[config.mk]
export PLATFORM = ihp-sg13g2
export DESIGN_NAME = shutter_ctrl
export DESIGN_NICKNAME = d
export VERILOG_FILES = /design/src/rtl/shutter_pkg.sv /design/src/rtl/shutter_trig_arb.sv /design/src/rtl/shutter_ctrl.sv
export SDC_FILE = /design/constraint.sdc
export NUM_CORES = 1
export LEC_CHECK = 0
export BUFFER_PORTS_ARGS = -buffer_cell sg13g2_buf_2
export CORE_MARGIN = 17
export CORE_UTILIZATION = 47
export CTS_CLUSTER_DIAMETER = 200
export DETAILED_ROUTE_END_ITERATION = 10
export PLACE_DENSITY = 0.72
export SLEW_MARGIN = 10
export SYNTH_ARGS = -nofsm -noshare
export SYNTH_HDL_FRONTEND = slang
export SYNTH_HIERARCHICAL = 1
export SYNTH_SLANG_ARGS = --single-unit
[constraint.sdc]
create_clock -name i_clk -period 3.7 [get_ports i_clk]
set_input_delay 0.555 -clock i_clk [delete_from_list [all_inputs] [get_ports i_clk]]
set_output_delay 0.555 -clock i_clk [all_outputs]
set_load 0.05 [all_outputs]
[src/rtl/shutter_pkg.sv]
// shutter_pkg: shared FSM states, shutter status codes and trigger source encodings.
package shutter_pkg;
  typedef enum logic [2:0] {IDLE, CLOSING, SETTLE_C, HOLD, OPENING, SETTLE_O} state_t;
  localparam logic [1:0] SHUTTER_OPEN = 2'b01;
  localparam logic [1:0] SHUTTER_CLOS = 2'b10;
  localparam logic [1:0] SHUTTER_MOVE = 2'b00;
  localparam logic [1:0] TRIG_STARTUP = 2'd0;
  localparam logic [1:0] TRIG_MANUAL  = 2'd1;
  localparam logic [1:0] TRIG_TEMP    = 2'd2;
  localparam logic [1:0] TRIG_AUTO    = 2'd3;
  function automatic logic [1:0] status_of(input state_t s);
    return s == IDLE ? SHUTTER_OPEN : s == HOLD ? SHUTTER_CLOS : SHUTTER_MOVE;
  endfunction
endpackage

[src/rtl/shutter_trig_arb.sv]
// shutter_trig_arb: pending flags, sec counter, temp drift compare and priority encoder feeding the shutter FSM.
module shutter_trig_arb
  import shutter_pkg::*;
(
  input  logic        clk,
  input  logic        rst,
  input  logic        idle,
  input  logic        sec_tick,
  input  logic        manual_req,
  input  logic        auto_en,
  input  logic [15:0] auto_period,
  input  logic [15:0] temp,
  input  logic [15:0] temp_pre,
  input  logic [15:0] delta_th,
  output logic        valid,
  output logic [1:0]  src
);
  logic [15:0] sec_cnt;
  logic [16:0] diff;
  logic        man_pend, start_pend;
  logic        man_hit, temp_hit, auto_hit;
  assign man_hit  = manual_req | man_pend;
  assign temp_hit = delta_th != 16'd0 && diff > {1'b0, delta_th};
  assign auto_hit = auto_en && auto_period != 16'd0 && sec_cnt >= auto_period;
  assign valid    = idle & (start_pend | man_hit | temp_hit | auto_hit);
  assign src      = start_pend ? TRIG_STARTUP : man_hit ? TRIG_MANUAL : temp_hit ? TRIG_TEMP : TRIG_AUTO;
  always_ff @(posedge clk) begin
    if (rst) begin
      sec_cnt    <= '0;
      diff       <= '0;
      man_pend   <= 1'b0;
      start_pend <= 1'b1;
    end else begin
      diff       <= temp >= temp_pre ? {1'b0, temp} - {1'b0, temp_pre} : {1'b0, temp_pre} - {1'b0, temp};
      sec_cnt    <= valid ? '0 : (idle && auto_en && sec_tick && sec_cnt != 16'hFFFF) ? sec_cnt + 16'd1 : sec_cnt;
      start_pend <= start_pend & ~valid;
      // requests arriving while busy merge into one pending cycle
      man_pend   <= (valid && src == TRIG_MANUAL) ? 1'b0 : man_pend | manual_req;
    end
  end
endmodule

[src/rtl/shutter_ctrl.sv]
// shutter_ctrl: shutter close/hold/open sequencer with calibration window.
// Optional HOLD watchdog enabled by defining SHUTTER_HOLD_TIMEOUT_EN.
module shutter_ctrl
  import shutter_pkg::*;
#(
  parameter int PULSE_CYC        = 20000,
  parameter int SETTLE_CYC       = 5000,
  parameter int CLOSED_FRAMES    = 4,
  parameter int HOLD_TIMEOUT_CYC = 2000000
) (
  input  logic        i_clk,
  input  logic        i_rst,
  input  logic        i_sec_tick,
  input  logic        i_frame_start,
  input  logic        i_manual_req,
  input  logic        i_auto_en,
  input  logic [15:0] i_auto_period,
  input  logic [15:0] i_temp_sensor,
  input  logic [15:0] i_temp_sensor_pre,
  input  logic [15:0] i_temp_delta_th,
  output logic [1:0]  o_shutter,
  output logic        o_motor_close,
  output logic        o_motor_open,
  output logic        o_calib_win,
  output logic        o_busy,
  output logic [1:0]  o_trig_src,
  output logic        o_err
);
  localparam int NF = CLOSED_FRAMES == 0 ? 1 : CLOSED_FRAMES;
  localparam int CW = $clog2((PULSE_CYC > SETTLE_CYC ? PULSE_CYC : SETTLE_CYC) + 1);
  localparam int FW = $clog2(NF + 1);
  localparam logic [CW-1:0] P_LAST = CW'(PULSE_CYC - 1);
  localparam logic [CW-1:0] S_LAST = CW'(SETTLE_CYC - 1);
  localparam logic [FW-1:0] F_LAST = FW'(NF - 1);
  state_t          state, nxt;
  logic [CW-1:0]   cnt, cnt_nxt;
  logic [FW-1:0]   fc;
  logic            trig_valid, done, timeout;
  logic [1:0]      trig_src;
  shutter_trig_arb u_arb (
    .clk        (i_clk),
    .rst        (i_rst),
    .idle       (state == IDLE),
    .sec_tick   (i_sec_tick),
    .manual_req (i_manual_req),
    .auto_en    (i_auto_en),
    .auto_period(i_auto_period),
    .temp       (i_temp_sensor),
    .temp_pre   (i_temp_sensor_pre),
    .delta_th   (i_temp_delta_th),
    .valid      (trig_valid),
    .src        (trig_src)
  );
  assign done = state == HOLD && i_frame_start && fc == F_LAST;
`ifdef SHUTTER_HOLD_TIMEOUT_EN
  localparam int TW = $clog2(HOLD_TIMEOUT_CYC + 1);
  logic [TW-1:0] hc;
  logic          err;
  assign timeout = state == HOLD && !i_frame_start && hc == TW'(HOLD_TIMEOUT_CYC - 1);
  assign o_err   = err;
  always_ff @(posedge i_clk) begin
    if (i_rst) begin
      hc  <= '0;
      err <= 1'b0;
    end else begin
      hc  <= (state == HOLD && !i_frame_start) ? hc + 1'b1 : '0;
      err <= err | timeout;
    end
  end
`else
  assign timeout = 1'b0;
  assign o_err   = 1'b0;
`endif
  always_comb begin
    nxt = state;
    case (state)
      IDLE:     nxt = trig_valid ? CLOSING : IDLE;
      CLOSING:  nxt = cnt == P_LAST ? SETTLE_C : CLOSING;
      SETTLE_C: nxt = cnt == S_LAST ? HOLD : SETTLE_C;
      HOLD:     nxt = (done | timeout) ? OPENING : HOLD;
      OPENING:  nxt = cnt == P_LAST ? SETTLE_O : OPENING;
      SETTLE_O: nxt = cnt == S_LAST ? IDLE : SETTLE_O;
      default:  nxt = IDLE;
    endcase
    // one counter serves every timed state; it restarts on each state change
    cnt_nxt = (nxt != state || state == IDLE || state == HOLD) ? '0 : cnt + 1'b1;
  end
  always_ff @(posedge i_clk) begin
    if (i_rst) begin
      state         <= IDLE;
      cnt           <= '0;
      fc            <= '0;
      o_shutter     <= SHUTTER_OPEN;
      o_motor_close <= 1'b0;
      o_motor_open  <= 1'b0;
      o_calib_win   <= 1'b0;
      o_busy        <= 1'b0;
      o_trig_src    <= TRIG_STARTUP;
    end else begin
      state         <= nxt;
      cnt           <= cnt_nxt;
      fc            <= state == HOLD ? fc + FW'(i_frame_start) : '0;
      o_shutter     <= status_of(nxt);
      o_motor_close <= nxt == CLOSING;
      o_motor_open  <= nxt == OPENING;
      o_calib_win   <= nxt == HOLD;
      o_busy        <= nxt != IDLE;
      o_trig_src    <= trig_valid ? trig_src : o_trig_src;
    end
  end
endmodule

==> flow_metrics.py <==
metrics = {
    "outcome": {
        "failed_checks": "max-fanout violations",
        "outcome": "finished with violations",
    },
    "floorplan": {
        "tap-cell-count": 0,
        "die_h_um": 180,
        "rows": 38,
        "die_area_sq_mm": 0.0323,
        "core_area_sq_mm": 0.0209,
        "start_util_pct": 47.8,
        "fp.dieW_um": 180,
        "ioPinCount": 79,
    },
    "global_routing": {
        "busiest_layer": "Metal2",
        "first_global_vias": 5266,
        "grt_use_metal4_pct": 0.0982,
        "grt_max_degree": 17,
        "grt-ovfl-total": 0,
        "use_metal2_pct": 21.7,
        "grt_pass1_wl_um": 30800,
        "grt_antenna_before_repair": 0,
        "grt.total_usage_pct": 8.06,
        "metal3_usage_pct": 11.6,
    },
    "setup_path": {
        "path_max_fanout": 8,
        "worstPathArrival_ns": 2.66,
        "cp-startpoint": "i_temp_delta_th[7]",
        "crit_chain": "buf_2 -> xor2_1 -> nor4_1 -> nand3_1 -> nor4_1 -> a21oi_1 -> o21ai_1 -> nand4_1 -> and2_1 -> a22oi_1 -> nand3_1 -> buf_1 -> a21oi_2",
        "slowest_delay_ns": 0.25,
        "required_ns": 3.86,
        "crit_family": "simple AND/OR/NAND/NOR gates",
        "reg2reg_from": "u_arb/diff[7]$_SDFF_PP0_",
        "critPathSlowestCell": "nand3_1",
        "start_kind": "primary input",
        "criticalPathCategory": "in2reg",
        "cp-end-kind": "flop",
        "critPathBufInv": 2,
    },
    "place": {
        "pre_cts_ws_ns": 0.940,
        "portBuffers": 77,
        "hpwl_um": 15400,
        "place_congestion": 0.502,
        "place_area_sq_mm": 0.0108,
    },
    "detailed_routing": {
        "ant_nets": 0,
        "dr.first_iter.drc_count": 368,
        "remaining_drc_errors": 0,
        "via_per_inst": 5.94,
        "dr_total_vias": 5314,
        "wire_per_inst_um": 21.3,
        "wirelength_um": 19100,
        "drt-pass1-iter-count": 4,
    },
    "power_and_ir_drop": {
        "power_w": 0.00219,
        "vdd_ir_drop_max_v": 0.00297,
        "p_leak_nw": 637,
        "powerDensity_mw_per_mm2": 190,
    },
    "timing": {
        "max_slew_margin_pct": 80.4,
        "fin_skew_ns": 0.00620,
        "tns_ns": 0,
        "period_minus_slack_ns": 2.50,
        "timing.hold.ws_ns": 0.315,
        "setup_viol": 0,
        "min_period_over_period_pct": 67.7,
        "fmax_ghz": 0.399,
        "drv_fanout": 1,
        "slew_viol_final": 0,
        "hold_violations": 0,
        "rsz0062_at_grt": "no",
        "fin_ws_ns": 1.20,
        "worst_pin_slew_ns": 0.492,
    },
    "job": {
        "maxCapViolCount": 0,
    },
    "logic_synthesis": {
        "synth_seq_cells": 63,
        "syn_area_per_cell_sq_um": 13.2,
        "synth_top_area_cell": "dfrbpq_1",
        "yosys.cell_count.top_type": "nand2_1",
        "yosysWarnings": 4,
        "netlist_area_sq_mm": 0.00999,
        "synth_area_leaders": "dfrbpq_1, a21oi_1, nand2_1",
        "ys_top_cells_by_count": "nand2_1, dfrbpq_1, nor2_1",
        "synthDistinctLibCells": 42,
        "synthFlopType": "dfrbpq_1",
        "synth.top_cell.area_share_pct": 30.9,
        "netlist_instances": 758,
        "ys_seq_area_share_pct": 30.9,
    },
    "clock_network": {
        "cts_root_buffer": "buf_8",
        "cts_setup_buffers": 0,
        "cts_resized": 0,
        "cts_tree": "done",
        "ctsHoldBuffers": 0,
        "cts_max_level": 4,
        "clk_pin_slew_ns": 0.03,
        "ctsLongestPathBuffers": 2,
        "cts_buffers": 17,
        "cts_sinks": 63,
        "clock_latency_ns": 0.29,
    },
    "worst_hold_path": {
        "hold_path.class": "reg2reg",
        "hold_start": "cnt[0]$_SDFF_PP0_",
    },
    "finish": {
        "layout-drive-gt1-share_pct": 14.1,
        "nNetsFinal": 965,
        "diodes": 0,
        "syn2layout_area_growth_pct": 15.2,
        "fin_area_sq_mm": 0.0115,
    },
}
-- sequential cells by signal, indices dropped and copies added (netlist names), 2 cells and up --
register / cells
cnt: 15
state: 3
u_arb/diff: 16
u_arb/sec_cnt: 16
fc: 3
o_trig_src: 2
o_shutter: 2
-- cell usage in the layout (no fill, tap or decap), drive strengths merged, types with 41 or more instances in the layout --
| cell type | synthesis | routed |
|---|---|---|
| a21oi | 72 | 72 |
| nor2 | 65 | 65 |
| buf | 39 | 113 |
| nand2b | 41 | 41 |
| dfrbpq | 63 | 63 |
| tiehi | 2 | 63 |
| nand2 | 71 | 71 |
| o21ai | 54 | 54 |
| nor2b | 43 | 43 |
| inv | 49 | 50 |
-- where the power goes --
group	switching [W]	internal, W
Combinational	0.000189	0.000135
Clock	0.000237	0.000646
Sequential	0.0000167	0.000966
-- metrics by stage --
step,utilization (%),instances
6_report,55.1,894
5_1_grt,55.1,894
4_1_cts,55.1,894
3_5_place_dp,51.5,876
3_3_place_gp,51.5,876
2_1_floorplan,-,819
-- kinds of logic after synthesis --
family / synth area share (%)
other: 0.218
AND/OR/NAND/NOR: 33.0
AO/OA/AOI/OAI: 17.5
multiplexers: 2.03
flip-flops: 30.9
buffers and inverters: 7.83
XOR/XNOR: 8.57
-- metal layers --
metal	wire length (um)	vias to the layer above
Metal5	2	-
Metal4	679	2
Metal3	7670	127
Metal2	10700	2327
Metal1	-	2858
-- final timing paths --
check / end / slack (ns) / cells past startpoint
setup / recovery: cnt[11]$_SDFF_PP0_ / 1.20 / 13
hold / removal: cnt[0]$_SDFF_PP0_ / 0.31 / 1
setup reg to reg: cnt[11]$_SDFF_PP0_ / 1.32 / 12
hold reg to reg: cnt[0]$_SDFF_PP0_ / 0.31 / 1
-- cell type report --
class	instances	area [sq um]
flip-flops and latches	63	3090
clock buffers	17	749
multi-input cells	604	6100
fillers	1237	9380
repair buffers	96	836
tie cells	64	464
clock inverters	1	5.44
inverters	49	269
Power figures use the tool's default switching activity.
